[config.mk]
export PLATFORM = ihp-sg13g2
export DESIGN_NAME = power_emulator_csr_flat
export DESIGN_NICKNAME = d
export VERILOG_FILES = /design/src/rtl/power_emulator_pkg.sv /design/src/rtl/power_emulator_csr_if.sv /design/src/rtl/power_emulator_chan.sv /design/src/rtl/power_emulator_csr.sv /design/src/flat_wrapper.sv
export SDC_FILE = /design/constraint.sdc
export NUM_CORES = 1
export LEC_CHECK = 0
export ABC_AREA = 1
export BUFFER_PORTS_ARGS = -buffer_cell sg13g2_buf_4
export CORE_AREA = 30 30 334 337
export CTS_CLUSTER_DIAMETER = 120
export CTS_CLUSTER_SIZE = 6
export DETAILED_ROUTE_END_ITERATION = 10
export DIE_AREA = 0 0 364 367
export HOLD_SLACK_MARGIN = 0.02
export PLACE_DENSITY = 0.72
export SYNTH_ARGS = -nofsm -noshare
export SYNTH_HDL_FRONTEND = slang
export SYNTH_SLANG_ARGS = --single-unit
[constraint.sdc]
create_clock -name clk -period 11.1 [get_ports clk]
set_input_delay 0 -clock clk [delete_from_list [all_inputs] [get_ports clk]]
set_output_delay 0 -clock clk [all_outputs]
set_load 0.03 [all_outputs]
[src/rtl/power_emulator_pkg.sv]
`default_nettype none
// ============================================================================
// Module      : power_emulator_pkg
// Description : Shared definitions for the power-emulator register front-end.
//               Holds the register word addresses, the STATUS field offsets
//               and the per-channel state encoding.
// Revision    : 1.0 - initial release
// ============================================================================
package power_emulator_pkg;

  // Register word addresses
  localparam logic [2:0] C_ADDR_CTRL      = 3'd0;
  localparam logic [2:0] C_ADDR_STATUS    = 3'd1;
  localparam logic [2:0] C_ADDR_IRQ_EN    = 3'd2;
  localparam logic [2:0] C_ADDR_CH_SEL    = 3'd3;
  localparam logic [2:0] C_ADDR_RESULT_LO = 3'd4;
  localparam logic [2:0] C_ADDR_RESULT_HI = 3'd5;
  localparam logic [2:0] C_ADDR_CYCLES    = 3'd6;
  localparam logic [2:0] C_ADDR_TIMEOUT   = 3'd7;

  // STATUS register field offsets (each field is up to 8 bits wide)
  localparam int C_STATUS_BUSY_OFS    = 0;
  localparam int C_STATUS_DONE_OFS    = 8;
  localparam int C_STATUS_TIMEOUT_OFS = 16;

  // Per-channel state encoding
  typedef enum logic [1:0] {
    CH_IDLE = 2'd0,
    CH_RUN  = 2'd1,
    CH_DONE = 2'd2
  } ch_state_e;

endpackage : power_emulator_pkg
`default_nettype wire

[src/rtl/power_emulator_csr_if.sv]
`default_nettype none
// ============================================================================
// Module      : power_emulator_csr_if
// Description : Host slave bus carrying read/write strobes, word address,
//               write data and registered read data.
//   s_read   - read strobe (host -> csr)
//   s_write  - write strobe (host -> csr)
//   s_addr   - word address, ADDR_W bits (host -> csr)
//   s_wdata  - 32-bit write data (host -> csr)
//   s_rdata  - 32-bit registered read data (csr -> host)
// Revision    : 1.0 - initial release
// ============================================================================
interface power_emulator_csr_if #(
  parameter int ADDR_W = 3
);
  logic              s_read;
  logic              s_write;
  logic [ADDR_W-1:0] s_addr;
  logic [31:0]       s_wdata;
  logic [31:0]       s_rdata;

  modport master (
    output s_read,
    output s_write,
    output s_addr,
    output s_wdata,
    input  s_rdata
  );

  modport slave (
    input  s_read,
    input  s_write,
    input  s_addr,
    input  s_wdata,
    output s_rdata
  );
endinterface : power_emulator_csr_if
`default_nettype wire

[src/rtl/power_emulator_chan.sv]
`default_nettype none
// ============================================================================
// Module      : power_emulator_chan
// Description : One emulator channel: IDLE/RUN/DONE state machine, saturating
//               run-cycle counter with optional timeout, completion flags and
//               atomic capture of the core result and cycle count.
//   clk, reset    - clock, asynchronous active-high reset
//   start_req     - host start request (one cycle)
//   clr_done      - host write-1-to-clear of the done flag
//   clr_timeout   - host write-1-to-clear of the timeout flag
//   timeout_lim   - run limit in cycles, 0 disables
//   core_done     - completion strobe from the core
//   core_result   - result bus from the core
//   start_pulse   - registered one-cycle start pulse to the core
//   busy          - channel is running
//   done_flag     - run completed (normally or by timeout)
//   timeout_flag  - last run ended by timeout
//   result_q      - result captured on normal completion
//   cycles_q      - cycle count of the last run
// Revision    : 1.0 - initial release
// ============================================================================
module power_emulator_chan
  import power_emulator_pkg::*;
#(
  parameter int RES_W = 36,
  parameter int CNT_W = 32
) (
  input  logic             clk,
  input  logic             reset,
  input  logic             start_req,
  input  logic             clr_done,
  input  logic             clr_timeout,
  input  logic [CNT_W-1:0] timeout_lim,
  input  logic             core_done,
  input  logic [RES_W-1:0] core_result,
  output logic             start_pulse,
  output logic             busy,
  output logic             done_flag,
  output logic             timeout_flag,
  output logic [RES_W-1:0] result_q,
  output logic [CNT_W-1:0] cycles_q
);

  ch_state_e        r_state;
  ch_state_e        w_next_state;
  logic [CNT_W-1:0] r_cnt;
  logic [CNT_W-1:0] w_cnt_inc;
  logic             w_limit_hit;
  logic             w_accept_start;
  logic             w_finish_ok;
  logic             w_finish_to;

  // Limit reached when the count including this cycle equals the limit.
  // At saturation the increment wraps to 0, which never matches a non-zero
  // limit, so a saturated counter simply runs on.
  assign w_cnt_inc   = r_cnt + CNT_W'(1);
  assign w_limit_hit = (timeout_lim != '0) && (w_cnt_inc == timeout_lim);

  // State register
  always_ff @(posedge clk or posedge reset) begin
    if (reset) begin
      r_state <= CH_IDLE;
    end else begin
      r_state <= w_next_state;
    end
  end

  // Next-state logic
  always_comb begin
    w_next_state = r_state;
    case (r_state)
      CH_IDLE, CH_DONE: begin
        if (start_req) begin
          w_next_state = CH_RUN;
        end
      end
      CH_RUN: begin
        // A core completion takes priority over the limit in the same cycle
        if (core_done || w_limit_hit) begin
          w_next_state = CH_DONE;
        end
      end
      default: w_next_state = CH_IDLE;
    endcase
  end

  // Output / event decode
  always_comb begin
    busy           = (r_state == CH_RUN);
    w_accept_start = 1'b0;
    w_finish_ok    = 1'b0;
    w_finish_to    = 1'b0;
    case (r_state)
      CH_IDLE, CH_DONE: w_accept_start = start_req;
      CH_RUN: begin
        w_finish_ok = core_done;
        w_finish_to = !core_done && w_limit_hit;
      end
      default: ;
    endcase
  end

  // Datapath: start pulse, counter, flags and captures
  always_ff @(posedge clk or posedge reset) begin
    if (reset) begin
      start_pulse  <= 1'b0;
      r_cnt        <= '0;
      done_flag    <= 1'b0;
      timeout_flag <= 1'b0;
      result_q     <= '0;
      cycles_q     <= '0;
    end else begin
      start_pulse <= w_accept_start;

      if (w_accept_start) begin
        r_cnt <= '0;
      end else if (busy && (r_cnt != '1)) begin
        r_cnt <= w_cnt_inc;
      end

      // Start outranks a same-cycle clear; completion outranks a clear too
      if (w_accept_start) begin
        done_flag <= 1'b0;
      end else if (w_finish_ok || w_finish_to) begin
        done_flag <= 1'b1;
      end else if (clr_done) begin
        done_flag <= 1'b0;
      end

      if (w_accept_start) begin
        timeout_flag <= 1'b0;
      end else if (w_finish_to) begin
        timeout_flag <= 1'b1;
      end else if (clr_timeout) begin
        timeout_flag <= 1'b0;
      end

      // Result is only taken from a real completion; a timed-out run leaves
      // the previous result in place
      if (w_finish_ok) begin
        result_q <= core_result;
      end

      if (w_finish_ok || w_finish_to) begin
        cycles_q <= r_cnt;
      end
    end
  end

endmodule : power_emulator_chan
`default_nettype wire

[src/rtl/power_emulator_csr.sv]
`default_nettype none
// ============================================================================
// Module      : power_emulator_csr
// Description : Multi-channel register front-end for the power-emulator
//               cores. Decodes host accesses, holds the shared registers,
//               the RESULT_HI snapshot and the interrupt, and instantiates
//               one channel controller per emulator core.
//   clk        - single clock, rising edge
//   reset      - asynchronous active-high reset
//   bus        - host slave bus (read/write/addr/wdata in, rdata out)
//   ch_start   - one-cycle start pulse per channel
//   ch_done    - completion strobe from each core
//   ch_result  - packed core results, channel i at [i*RES_W +: RES_W]
//   irq        - registered interrupt request
// Revision    : 1.0 - initial release
// ============================================================================
module power_emulator_csr
  import power_emulator_pkg::*;
#(
  parameter int N_CH   = 4,
  parameter int RES_W  = 36,
  parameter int CNT_W  = 32,
  parameter int ADDR_W = 3
) (
  input  logic                  clk,
  input  logic                  reset,
  power_emulator_csr_if.slave   bus,
  output logic [N_CH-1:0]       ch_start,
  input  logic [N_CH-1:0]       ch_done,
  input  logic [N_CH*RES_W-1:0] ch_result,
  output logic                  irq
);

  localparam logic [ADDR_W-1:0] C_A_CTRL      = ADDR_W'(C_ADDR_CTRL);
  localparam logic [ADDR_W-1:0] C_A_STATUS    = ADDR_W'(C_ADDR_STATUS);
  localparam logic [ADDR_W-1:0] C_A_IRQ_EN    = ADDR_W'(C_ADDR_IRQ_EN);
  localparam logic [ADDR_W-1:0] C_A_CH_SEL    = ADDR_W'(C_ADDR_CH_SEL);
  localparam logic [ADDR_W-1:0] C_A_RESULT_LO = ADDR_W'(C_ADDR_RESULT_LO);
  localparam logic [ADDR_W-1:0] C_A_RESULT_HI = ADDR_W'(C_ADDR_RESULT_HI);
  localparam logic [ADDR_W-1:0] C_A_CYCLES    = ADDR_W'(C_ADDR_CYCLES);
  localparam logic [ADDR_W-1:0] C_A_TIMEOUT   = ADDR_W'(C_ADDR_TIMEOUT);

  // Shared registers
  logic [N_CH-1:0]  r_irq_en;
  logic [2:0]       r_ch_sel;
  logic [CNT_W-1:0] r_timeout;
  logic [31:0]      r_hi_snap;

  // Per-channel control and status
  logic [N_CH-1:0]            w_start_req;
  logic [N_CH-1:0]            w_clr_done;
  logic [N_CH-1:0]            w_clr_to;
  logic [N_CH-1:0]            w_busy;
  logic [N_CH-1:0]            w_done;
  logic [N_CH-1:0]            w_to;
  logic [N_CH-1:0][RES_W-1:0] w_res;
  logic [N_CH-1:0][CNT_W-1:0] w_cyc;

  // Selected-channel view
  logic [RES_W-1:0] w_sel_res;
  logic [CNT_W-1:0] w_sel_cyc;
  logic [63:0]      w_sel_res64;

  logic        w_wr_ctrl;
  logic        w_wr_status;
  logic        w_rd_lo;
  logic [31:0] w_rd_mux;
  logic        unused_wdata;

  // Not every write-data bit lands in a register for every parameter set
  assign unused_wdata = ^bus.s_wdata;

  assign w_wr_ctrl   = bus.s_write && (bus.s_addr == C_A_CTRL);
  assign w_wr_status = bus.s_write && (bus.s_addr == C_A_STATUS);
  assign w_rd_lo     = bus.s_read  && (bus.s_addr == C_A_RESULT_LO);

  // Host-side strobes per channel: CTRL bit i starts, STATUS W1C clears
  always_comb begin
    w_start_req = '0;
    w_clr_done  = '0;
    w_clr_to    = '0;
    for (int i = 0; i < N_CH; i++) begin
      w_start_req[i] = w_wr_ctrl   && bus.s_wdata[i];
      w_clr_done[i]  = w_wr_status && bus.s_wdata[C_STATUS_DONE_OFS + i];
      w_clr_to[i]    = w_wr_status && bus.s_wdata[C_STATUS_TIMEOUT_OFS + i];
    end
  end

  generate
    for (genvar g = 0; g < N_CH; g++) begin : g_chan
      power_emulator_chan #(
        .RES_W (RES_W),
        .CNT_W (CNT_W)
      ) u_chan (
        .clk          (clk),
        .reset        (reset),
        .start_req    (w_start_req[g]),
        .clr_done     (w_clr_done[g]),
        .clr_timeout  (w_clr_to[g]),
        .timeout_lim  (r_timeout),
        .core_done    (ch_done[g]),
        .core_result  (ch_result[g*RES_W +: RES_W]),
        .start_pulse  (ch_start[g]),
        .busy         (w_busy[g]),
        .done_flag    (w_done[g]),
        .timeout_flag (w_to[g]),
        .result_q     (w_res[g]),
        .cycles_q     (w_cyc[g])
      );
    end
  endgenerate

  // Channel select mux; a select beyond the channel count matches nothing
  // and therefore reads as zero
  always_comb begin
    w_sel_res = '0;
    w_sel_cyc = '0;
    for (int i = 0; i < N_CH; i++) begin
      if (r_ch_sel == 3'(i)) begin
        w_sel_res = w_res[i];
        w_sel_cyc = w_cyc[i];
      end
    end
  end

  assign w_sel_res64 = 64'(w_sel_res);

  // Read mux over the current (pre-write) register contents
  always_comb begin
    w_rd_mux = '0;
    case (bus.s_addr)
      C_A_CTRL: w_rd_mux = '0;
      C_A_STATUS: begin
        for (int i = 0; i < N_CH; i++) begin
          w_rd_mux[C_STATUS_BUSY_OFS + i]    = w_busy[i];
          w_rd_mux[C_STATUS_DONE_OFS + i]    = w_done[i];
          w_rd_mux[C_STATUS_TIMEOUT_OFS + i] = w_to[i];
        end
      end
      C_A_IRQ_EN:    w_rd_mux = 32'(r_irq_en);
      C_A_CH_SEL:    w_rd_mux = 32'(r_ch_sel);
      C_A_RESULT_LO: w_rd_mux = w_sel_res64[31:0];
      C_A_RESULT_HI: w_rd_mux = r_hi_snap;
      C_A_CYCLES:    w_rd_mux = 32'(w_sel_cyc);
      C_A_TIMEOUT:   w_rd_mux = 32'(r_timeout);
      default:       w_rd_mux = '0;
    endcase
  end

  // Shared registers, read data, HI snapshot and interrupt
  always_ff @(posedge clk or posedge reset) begin
    if (reset) begin
      r_irq_en    <= '0;
      r_ch_sel    <= '0;
      r_timeout   <= '0;
      r_hi_snap   <= '0;
      bus.s_rdata <= '0;
      irq         <= 1'b0;
    end else begin
      if (bus.s_write) begin
        case (bus.s_addr)
          C_A_IRQ_EN:  r_irq_en  <= bus.s_wdata[N_CH-1:0];
          C_A_CH_SEL:  r_ch_sel  <= bus.s_wdata[2:0];
          C_A_TIMEOUT: r_timeout <= bus.s_wdata[CNT_W-1:0];
          default: ;
        endcase
      end

      if (bus.s_read) begin
        bus.s_rdata <= w_rd_mux;
      end

      // Upper result word is frozen together with the LO read so a
      // LO-then-HI sequence always returns one consistent result
      if (w_rd_lo) begin
        r_hi_snap <= w_sel_res64[63:32];
      end

      irq <= |(w_done & r_irq_en);
    end
  end

endmodule : power_emulator_csr
`default_nettype wire

[src/flat_wrapper.sv]
// flat-port wrapper written by rule: the top's interface ports become plain ports
module power_emulator_csr_flat import power_emulator_pkg::*;
#(
  parameter int N_CH   = 4,
  parameter int RES_W  = 36,
  parameter int CNT_W  = 32,
  parameter int ADDR_W = 3
)
  (clk, reset, ch_start, ch_done, ch_result, irq, bus_s_read, bus_s_write, bus_s_addr, bus_s_wdata, bus_s_rdata);
  power_emulator_csr_if #(.ADDR_W(ADDR_W)) bus_i ();
  input  logic clk;
  input  logic reset;
  output logic [N_CH-1:0] ch_start;
  input  logic [N_CH-1:0] ch_done;
  input  logic [N_CH*RES_W-1:0] ch_result;
  output logic irq;
  input wire logic [$bits(bus_i.s_read)-1:0] bus_s_read;
  input wire logic [$bits(bus_i.s_write)-1:0] bus_s_write;
  input wire logic [$bits(bus_i.s_addr)-1:0] bus_s_addr;
  input wire logic [$bits(bus_i.s_wdata)-1:0] bus_s_wdata;
  output wire logic [$bits(bus_i.s_rdata)-1:0] bus_s_rdata;
  assign bus_i.s_read = bus_s_read;
  assign bus_i.s_write = bus_s_write;
  assign bus_i.s_addr = bus_s_addr;
  assign bus_i.s_wdata = bus_s_wdata;
  assign bus_s_rdata = bus_i.s_rdata;
  power_emulator_csr #(.N_CH(N_CH), .RES_W(RES_W), .CNT_W(CNT_W), .ADDR_W(ADDR_W)) u_core (.clk(clk), .reset(reset), .bus(bus_i), .ch_start(ch_start), .ch_done(ch_done), .ch_result(ch_result), .irq(irq));
endmodule
==> results of run 1 <==
## registers in the layout, indices dropped and copies added, names as in the netlist
register                           count
u_core.irq                             1
u_core.g_chan.u_chan.cycles_q        128
u_core.g_chan.u_chan.result_q        144
u_core.r_hi_snap                       4
u_core.g_chan.u_chan.timeout_flag      4
u_core.r_irq_en                        4
u_core.g_chan.u_chan.start_pulse       4
u_core.g_chan.u_chan.done_flag         4
u_core.g_chan.u_chan.r_state           8
u_core.r_timeout                      32
u_core.g_chan.u_chan.r_cnt           128
u_core.bus.s_rdata                    32
u_core.r_ch_sel                        3
## repair_timing
action,in CTS,in global routing
endpoints found under the setup margin,0,0
hold endpoints to repair,198,0
hold buffers,185,0
## stage by stage
| stage | hold WS [ns] | total power [mW] |
|---|---|---|
| floorplan | 0.114 | 4.52 |
| global placement | 0.185 | 4.72 |
| detailed placement | 0.181 | 4.78 |
| CTS | 0.0247 | 6.93 |
| global route | 0.0322 | 7.22 |
| finish | 0.0457 | 7.00 |
## critical path, delay by kind of cell, from the launching register on
kind / cells / cell delay [ns]
and+or+nand+nor: 22 / 3.53
DFF: 1 / 0.28
buffers and inverters: 2 / 0.50
## synthesized netlist by cell type
| cell | instances | area share, % |
|---|---|---|
| nor2_1 | 162 | 2.5 |
| buf_16 | 3 | 0.29 |
| mux2_1 | 144 | 5.5 |
| nand2b_2 | 1 | 0.031 |
| and3_1 | 2 | 0.053 |
| nand2_1 | 536 | 8.2 |
| buf_2 | 29 | 0.55 |
| nand3b_1 | 3 | 0.080 |
| nand2b_1 | 30 | 0.57 |
| inv_1 | 191 | 2.2 |
| o21ai_1 | 172 | 3.3 |
| a21oi_1 | 99 | 1.9 |
| a22oi_1 | 161 | 3.7 |
| nor2_2 | 1 | 0.023 |
| buf_4 | 21 | 0.64 |
| nand2_2 | 61 | 1.4 |
| nor3_2 | 17 | 0.58 |
| buf_1 | 222 | 3.4 |
| inv_2 | 1 | 0.015 |
| a21o_1 | 35 | 0.94 |
| buf_8 | 8 | 0.40 |
| nor3_1 | 51 | 0.97 |
| and2_1 | 4 | 0.076 |
| nand4_1 | 40 | 0.92 |
| dfrbpq_1 | 496 | 51 |
| nand3_1 | 295 | 5.6 |
| xnor2_1 | 130 | 4.0 |
| nor4_1 | 6 | 0.14 |
| inv_4 | 1 | 0.023 |
| xor2_1 | 8 | 0.24 |
| nor2b_1 | 22 | 0.42 |
| a221oi_1 | 8 | 0.24 |
## layout by cell type, fill, tap and decap left out, types with 130 or more instances in the layout
master           n
nand3_1        295
dlygate4sd3_1  185
nor2_1         162
buf_4          223
dfrbpq_1       496
buf_1          268
mux2_1         144
inv_1          191
a22oi_1        161
xnor2_1        130
o21ai_1        172
nand2_1        536
## metal layers
metal   global-route usage [%]  part of all wire [%]  up-vias
Metal5                       0                 0.069        -
Metal4                   0.604                   6.5       19
Metal3                    19.1                    44     1141
Metal2                    30.0                    49    11400
Metal1                       -                     -    11300
## power breakdown
group          switching [mW]  internal, mW
logic                   0.628         0.533
clock network           0.643          1.47
registers               0.405          3.32
## kinds of logic after synthesis
family | after synthesis | synth area share [%]
AND/OR/NAND/NOR | 1231 | 21.6
flip-flops | 496 | 51.2
buffers and inverters | 476 | 7.50
AO/OA/AOI/OAI | 475 | 10.0
multiplexers | 144 | 5.50
XOR/XNOR | 138 | 4.22
## worst paths after layout
path	from	cells past startpoint	slack, ns	endpoint
max	u_core.g_chan[2].u_chan.r_cnt[0]	24	6.65	u_core.g_chan[2].u_chan.cycles_q[3]
min	reset	2	0.05	u_core.g_chan[3].u_chan.r_cnt[25]
max reg2reg	u_core.g_chan[2].u_chan.r_cnt[0]	24	6.65	u_core.g_chan[2].u_chan.cycles_q[3]
min reg2reg	u_core.g_chan[3].u_chan.cycles_q[8]	2	0.29	u_core.g_chan[3].u_chan.cycles_q[8]
max in group asynchronous	reset	8	9.50	u_core.g_chan[2].u_chan.cycles_q[8]
min in group clk	ch_done[1]	4	0.14	u_core.g_chan[1].u_chan.timeout_flag
## layout make-up
| class | count | area (µm²) | share of cell area, % |
|---|---|---|---|
| Inverter | 193 | 1060 | 1.81 |
| Clock buffer | 113 | 5130 | 8.79 |
| Sequential cell | 496 | 24300 | 41.7 |
| Timing Repair Buffer | 676 | 8200 | 14.1 |
| Clock inverter | 1 | 7.26 | 0.0124 |
| Multi-Input combinational cell | 1988 | 19600 | 33.7 |
==> metrics, run 1 <==
DR DRC count=0; largest fanout on the critical path=8; global-route wire length before repair=185 mm; final count of hold timing violations=0; mapped cell area=47,500 µm²; Worst path slowest cell=nand4_1; vias=23,800; P_leak=2670 nW; CTS tree=built; Layout Skew=0.0124 ns; final design area excluding fillers=58,300 µm²; TritonRoute pass-1 iters=5; Metal3 wire length=56.4 mm; Worst Path Arrival=4.66 ns; share of layout cells above drive strength 1=12.1%; total congestion overflow=0; Synth Net Count=3,147; WL/cell=36.6 µm; register bit count reported by yosys=496; die height=367 µm; vias per cell=6.88; largest buffer count on any clock path=3; H-Tree Depth=4; Clock transition at path regs=0.02 ns; tap cell count=0; Post-Syn Area per Cell=16.0 µm²; Cell Area, Placed=50,200 µm²; setup tns final=0 ns; Final min period=4.45 ns; post-CTS setup buffers=0; status=finished, violations left; failing checks=fanout limit; CTS sink count=496; critical path type=flip-flop to flip-flop; max-slew violation count=0; total die area=134,000 µm²; io pins=224; non-filler instance count after layout=3,467; distinct cell type count after synthesis=32; antenna violations before repair=1; largest net degree at the start of global routing=17; total track usage=12.1%; n_diodes=0; CP Capture Type=flip-flop; YS warnings=1; Slew HR=73.3%; Root Driver=buf_16; # nets final=3,642; vias in the first global route=23,200; fin worst setup slack=6.65 ns; Filler cells=4,325; DIE WIDTH=364 µm; Detailed Place HPWL=93.4 mm; startpoint type of the worst setup path=flip-flop; CTS resizes=0; worst hold-check path type=primary input to async pin; Worst EP required=11.31 ns; max-fanout violation count=1; Fmax=225 MHz; # rows=81; pwr dens=120 nW/µm²; Antenna Nets Post-Route=0; Area Overhead vs Synth=22.8%; latest clock arrival within the worst-skew pair=0.34 ns; DR iter-0 viols=1,714; routed length on Metal4=8.20 mm; WL Metal2=62.1 mm; area of the core=92,900 µm²; PortBufs=223; final wirelength=127 mm; period utilization=40.1%; Final setup viols=0; post-synthesis sequential area ratio=51.2%; Initial Util=51.1%; DP Worst Slack=6.78 ns; Mapped Cells=2,960; max cap viols=0; critical path cell sequence=nand2_2 -> nor3_2 -> nand4_1 -> nor3_2 -> nand4_1 -> nor3_2 -> nand4_1 -> nor3_2 -> nand4_1 -> nor3_2 -> nand3_1 -> nor2_2 -> nand3_1 -> nand2b_2 -> nand2_1 -> nand2_1 -> nand2_1 -> nand3_1 -> nand2_2 -> nand2_2 -> buf_1 -> buf_1 -> nand2_2 -> nand2_2; Cells after DPL=3,168; Worst IR Drop VDD=0.00365 V; RSZ-0062 raised after global routing=false; Max stage delay on crit path=0.32 ns; worst slew pin tran=0.670 ns; Num CTS Buffers=100; post-layout util=62.8%; GPL Wtd Cong=0.582
No activity file was read; power rests on OpenSTA's default activity.
==> inputs of run 2 (changes only) <==
- PLACE_DENSITY: 0.72 -> 0.75
- clock period: 11.1 -> 4.07 ns (I/O delays scaled with it)
==> run 2 against run 1 <==
Compared with the run above: the flow still finishes with violations (fanout limit); maximum frequency is 18% higher; cell count is 1.6% higher; clock skew is 0.0034 ns lower; wire length is 0.61% higher; clock power grew to 2.7 times the previous value; largest power group unchanged.
==> metrics, run 2 (synthesis gave the netlist of run 1 again) <==
vias=24,300 (+2.0%); Crit path top cell by count=nand2_1; DR DRC count=0 (unchanged); largest buffer count on any clock path=3 (unchanged); antenna violations before repair=1 (unchanged); Final min period=3.76 ns (-0.695 ns); Metal3 wire length=55.5 mm (-1.5%); max cap viols=0 (unchanged); routed length on Metal4=9.17 mm (+12%); P_leak=2660 nW (-0.42%); Detailed Place HPWL=93.5 mm (about the same); DIE WIDTH=364 µm (unchanged); startpoint type of the worst setup path=flip-flop; DR iter-0 viols=2,215 (+29%); max-fanout violation count=1 (unchanged); Final setup viols=0 (unchanged); final count of hold timing violations=0 (unchanged); max-slew violation count=0 (unchanged); worst hold-check path type=primary input to flip-flop; # nets final=3,698 (+1.5%); commonest non-fill, non-tap cells in the layout=nand2_1, dfrbpq_1, buf_1, nand3_1, buf_4; # rows=81 (unchanged); pwr dens=325 nW/µm² (+170%); failing checks=fanout limit; most common cell after layout, fill and taps aside=nand2_1; latest clock arrival within the worst-skew pair=0.33 ns (about the same); total congestion overflow=0 (unchanged); Max stage delay on crit path=0.29 ns (-0.03 ns); fin worst setup slack=0.314 ns (-6.34 ns); Worst path slowest cell=nand3_1; Filler cells=4,206 (-2.8%); Psw=4.61 mW (+180%); Layout Skew=0.00895 ns (-0.00341 ns); Area Overhead vs Synth=23.9%; vias per cell=6.90 (+0.33%); post-layout util=63.3% (+0.55 points); combinational share of power=16.7% (about the same); Antenna Nets Post-Route=0 (unchanged); GPL Wtd Cong=0.583 (+0.12%); area of the multi-input gates=19,600 µm² (about the same); TritonRoute pass-1 iters=6 (+1); Clock transition at path regs=0.02 ns (about the same); WL/cell=36.2 µm (-0.99%); largest fanout on the critical path=8 (unchanged); area of the core=92,900 µm² (unchanged); Slew HR=73.5% (+0.25 points); total track usage=12.1% (-0.023 points); io pins=224 (unchanged); setup tns final=0 ns (unchanged); minimum hold slack=0.0664 ns (+0.0207 ns); worst slew pin tran=0.663 ns (-0.00619 ns); WL Metal2=62.6 mm (+0.85%); Reg power frac=53.1% (about the same); share of layout cells above drive strength 1=12.6% (+0.49 points); Worst EP required=4.27 ns (-7.04 ns); max FFs per register=144 (unchanged); Worst IR Drop VDD=0.0102 V (+180%); Root Driver=buf_16; switching fraction of total power=24.1% (+0.14 points); die height=367 µm (unchanged); DP Worst Slack=0.0801 ns (-6.69 ns); Largest regs=u_core.g_chan.u_chan.result_q (144), u_core.g_chan.u_chan.cycles_q (128), u_core.g_chan.u_chan.r_cnt (128); critical path type=flip-flop to flip-flop; Initial Util=51.1% (unchanged); final wirelength=128 mm (+0.61%); largest net degree at the start of global routing=17 (unchanged); vias in the first global route=23,100 (-0.26%); Worst Path Arrival=3.96 ns (-0.70 ns); CTS sink count=496 (unchanged); period utilization=92.3% (+52 points); total die area=134,000 µm² (unchanged); global-route wire length before repair=185 mm (-0.24%); Internal Pwr Total=14.5 mW (+170%); PortBufs=223 (unchanged); H-Tree Depth=4 (unchanged); CP Capture Type=flip-flop; largest reg by FF count=u_core.g_chan.u_chan.result_q; power share of the clock group=30.2% (about the same); n_diodes=0 (unchanged); tap cell count=0 (unchanged); Storage cell area=24,300 µm² (unchanged); Fmax=266 MHz (+18%); R2R Setup Slk=0.31 ns (-6.34 ns); CTS tree=built; status=finished, violations left; Num CTS Buffers=100 (unchanged)
==> run 2: changes by cell type in the layout (fill, tap and decap cells not counted) <==
| cell | before | now |
|---|---|---|
| buf_1 | 268 | 304 |
| buf_2 | 0 | 14 |
| inv_1 | 191 | 190 |
| inv_4 | 1 | 2 |
| nor3_2 | 17 | 19 |
| buf_4 | 223 | 228 |
| nor3_1 | 51 | 49 |
| dlygate4sd3_1 | 185 | 184 |
| buf_8 | 0 | 2 |
==> run 2: final cells by class <==
cell class / count / share of cell area (%)
inverter: 193 / 1.81
clock buffer: 113 / 8.71
timing repair buffer: 732 / 14.8
clock inverter: 1 / 0.0123
sequential: 496 / 41.3
multi-input combinational: 1988 / 33.4
==> run 2: through the flow <==
| stage | total power [mW] | instances | cell area (µm²) |
|---|---|---|---|
| 2_1_floorplan | 12.1 | 2960 | 47500 |
| 3_3_place_gp | 12.9 | 3197 | 50500 |
| 3_5_place_dp | 13.1 | 3197 | 50500 |
| 4_1_cts | 18.9 | 3495 | 58600 |
| 5_1_grt | 19.7 | 3523 | 58800 |
| 6_report | 19.1 | 3523 | 58800 |
==> run 2: path summary, 6_finish.rpt <==
path                                                      startpoint                                    to  depth (start not counted)
max in group asynchronous                                      reset  u_core.g_chan[2].u_chan.result_q[20]                          7
worst max register to register      u_core.g_chan[1].u_chan.r_cnt[0]  u_core.g_chan[1].u_chan.cycles_q[23]                         25
worst max-delay path                u_core.g_chan[1].u_chan.r_cnt[0]  u_core.g_chan[1].u_chan.cycles_q[23]                         25
min in group asynchronous                                      reset                  u_core.r_timeout[18]                          3
worst min register to register  u_core.g_chan[3].u_chan.cycles_q[23]  u_core.g_chan[3].u_chan.cycles_q[23]                          2
worst min-delay path                                  bus_s_wdata[1]                   u_core.r_timeout[1]                          3
==> run 2: routing by layer <==
metal   share of wire [%]  GRT usage [%]  vias to the layer above
Metal3                 44           18.6                     1317
Metal5               0.17              0                        -
Metal1                  -              -                    11400
Metal4                7.2          0.677                       30
Metal2                 49           30.4                    11500
==> run 2: worst max-delay path: cells and delay by family (launching register included) <==
| family | cells | cell delay [ns] |
|---|---|---|
| and+or+nand+nor | 21 | 2.81 |
| DFF | 1 | 0.24 |
| buffers and inverters | 4 | 0.58 |
==> run 2: what timing repair did <==
| item | CTS | global route |
|---|---|---|
| hold buffers | 184 | 0 |
| setup endpoints to repair | 0 | 212 |
| endpoints found under the hold margin | 197 | 0 |
| resized for setup | 0 | 2 |
| setup buffers | 0 | 28 |
==> run 2: power groups by stage <==
stage | Combinational (mW) | Clock, mW | Sequential (mW)
2_1_floorplan | 2.55 | 0 | 9.58
3_3_place_gp | 2.80 | 0 | 10.1
3_5_place_dp | 2.92 | 0 | 10.1
4_1_cts | 3.09 | 5.72 | 10.1
5_1_grt | 3.49 | 5.94 | 10.3
6_report | 3.20 | 5.78 | 10.2
==> inputs of run 3 (changes only) <==
- REMOVE_ABC_BUFFERS: default -> 1
==> run 3 against run 2 <==
Compared with the run above: the run still ends with fanout limit unresolved; sequential share of layout area decreased by 0.50 points; flip-flop and latch count stayed put; count of clock-buffer cells in the layout is the same; cell count grew 1.6%; wire length increased by 6.5%; non-clock buffer count increased by 55; sequential power barely moved; global-route usage increased by 0.76 points; setup slack lost 0.029 ns; worst hold slack better by 0.019 ns.
==> metrics, run 3 (synthesis gave the netlist of run 1 again) <==
status=finished, violations left; failing checks=fanout limit; setup tns final=0 ns (unchanged); Fmax=264 MHz (-0.77%); worst slew pin tran=0.712 ns (+0.0489 ns); routed length on Metal4=10.5 mm (+15%); Worst EP required=4.28 ns (about the same); vias in the first global route=24,100 (+4.3%); non-filler instance count after layout=3,578 (+1.6%); antenna violations before repair=0 (-1); Max stage delay on crit path=0.27 ns (-0.02 ns); Clock transition at path regs=0.02 ns (about the same); CP Capture Type=flip-flop; Slew HR=71.6% (-2.0 points); area of the core=92,900 µm² (unchanged); P_leak=2610 nW (-2.1%); DIE WIDTH=364 µm (unchanged); final count of hold timing violations=0 (unchanged); # nets final=3,753 (+1.5%); Worst IR Drop VDD=0.00789 V (-23%); Top delay family on crit path=simple AND/OR/NAND/NOR gates; global-route wire length before repair=195 mm (+5.7%); GPL Wtd Cong=0.574 (-1.5%); total congestion overflow=0 (unchanged); PortBufs=223 (unchanged); vias=25,100 (+3.3%); final wirelength=136 mm (+6.5%); vias per cell=7.02 (+1.8%); WL/cell=38.0 µm (+4.9%); most common cell after layout, fill and taps aside=nand2_1; die height=367 µm (unchanged); total die area=134,000 µm² (unchanged); Worst Path Arrival=3.99 ns (+0.03 ns); H-Tree Depth=4 (unchanged); Worst path slowest cell=dfrbpq_1; commonest non-fill, non-tap cells in the layout=nand2_1, dfrbpq_1, buf_1, nand3_1, buf_4; CTS tree=built; # rows=81 (unchanged); Detailed Place HPWL=101 mm (+7.6%); TritonRoute pass-1 iters=5 (-1); WP buf/inv=3 (-1); DR iter-0 viols=2,020 (-8.8%); minimum hold slack=0.0853 ns (+0.0189 ns); Initial Util=51.1% (unchanged); n_diodes=0 (unchanged); Filler cells=4,287 (+1.9%); Cells after DPL=3,258 (+1.9%); max cap viols=0 (unchanged); max-slew violation count=0 (unchanged); period utilization=93.0% (+0.71 points); critical path type=flip-flop to flip-flop; largest fanout on the critical path=8 (unchanged); Final min period=3.79 ns (+0.0290 ns); largest reg by FF count=u_core.g_chan.u_chan.result_q; startpoint type of the worst setup path=flip-flop; CTS sink count=496 (unchanged); Largest regs=u_core.g_chan.u_chan.result_q (144), u_core.g_chan.u_chan.cycles_q (128), u_core.g_chan.u_chan.r_cnt (128); Tot Pwr=19.2 mW (+0.52%); largest net degree at the start of global routing=17 (unchanged); CTS resizes=0 (unchanged); tap cell count=0 (unchanged); DR DRC count=0 (unchanged); Area Overhead vs Synth=25.4%; WL Metal2=64.7 mm (+3.4%); Metal3 wire length=60.2 mm (+8.5%); worst hold-check path type=primary input to flip-flop; total track usage=12.9% (+0.76 points); max-fanout violation count=1 (unchanged); max FFs per register=144 (unchanged); latest clock arrival within the worst-skew pair=0.33 ns (about the same); Antenna Nets Post-Route=0 (unchanged); largest buffer count on any clock path=3 (unchanged); pwr dens=323 nW/µm² (-0.71%); Crit path top cell by count=nand2_1; Final setup viols=0 (unchanged); Num CTS Buffers=100 (unchanged); Layout Skew=0.0107 ns (+0.00174 ns); share of layout cells above drive strength 1=13.2% (+0.67 points); io pins=224 (unchanged); Root Driver=buf_16
[run 3: path summary, 6_finish.rpt]
path | slack, ns | startpoint | end | cells past startpoint
max | 0.28 | u_core.g_chan[2].u_chan.r_cnt[0] | u_core.g_chan[2].u_chan.cycles_q[13] | 26
min | 0.09 | bus_s_read | u_core.bus.s_rdata[3] | 3
max reg2reg | 0.28 | u_core.g_chan[2].u_chan.r_cnt[0] | u_core.g_chan[2].u_chan.cycles_q[13] | 26
min reg2reg | 0.29 | u_core.g_chan[2].u_chan.cycles_q[1] | u_core.g_chan[2].u_chan.cycles_q[1] | 2
max in group asynchronous | 2.60 | reset | u_core.g_chan[1].u_chan.result_q[17] | 7
min in group asynchronous | 0.32 | reset | u_core.g_chan[1].u_chan.cycles_q[7] | 3
[run 3: cell type report]
class | instances | area [µm²] | area share [%]
flip-flops and latches | 496 | 24300 | 40.8
multi-input cells | 1988 | 19600 | 33.0
clock buffers | 113 | 5130 | 8.61
clock inverters | 1 | 7.26 | 0.0122
inverters | 193 | 1060 | 1.78
repair buffers | 787 | 9440 | 15.8
[run 3: worst min-delay path: stages]
cell	delay [ns]
buf_4	0.07
inv_1	0.16
a22oi_1	0.11
[run 3: metrics by stage]
step	util, %	worst slack [ns]	area (µm²)
after floorplan	-	-4.47	45000
after global placement	55.1	0.399	51200
after detailed placement	55.1	0.229	51200
after CTS	64.0	0.156	59400
after global routing	64.1	-0.0810	59600
final	64.1	0.285	59600
[run 3: repair_timing]
| item | in CTS | in global routing |
|---|---|---|
| endpoints found under the setup margin | 0 | 106 |
| hold buffers | 190 | 0 |
| setup buffers | 0 | 16 |
| hold endpoints to repair | 192 | 0 |
[run 3: layer usage]
layer	GRT usage (%)	part of all wire, %	vias to the layer above
Metal5	0	0.24	-
Metal4	0.890	7.7	40
Metal3	20.5	44	1502
Metal2	31.3	48	12100
Metal1	-	-	11500
[run 3: power breakdown]
part	internal [mW]	switching (mW)
Sequential	9.05	1.10
Clock	4.02	1.76
Combinational	1.50	1.82
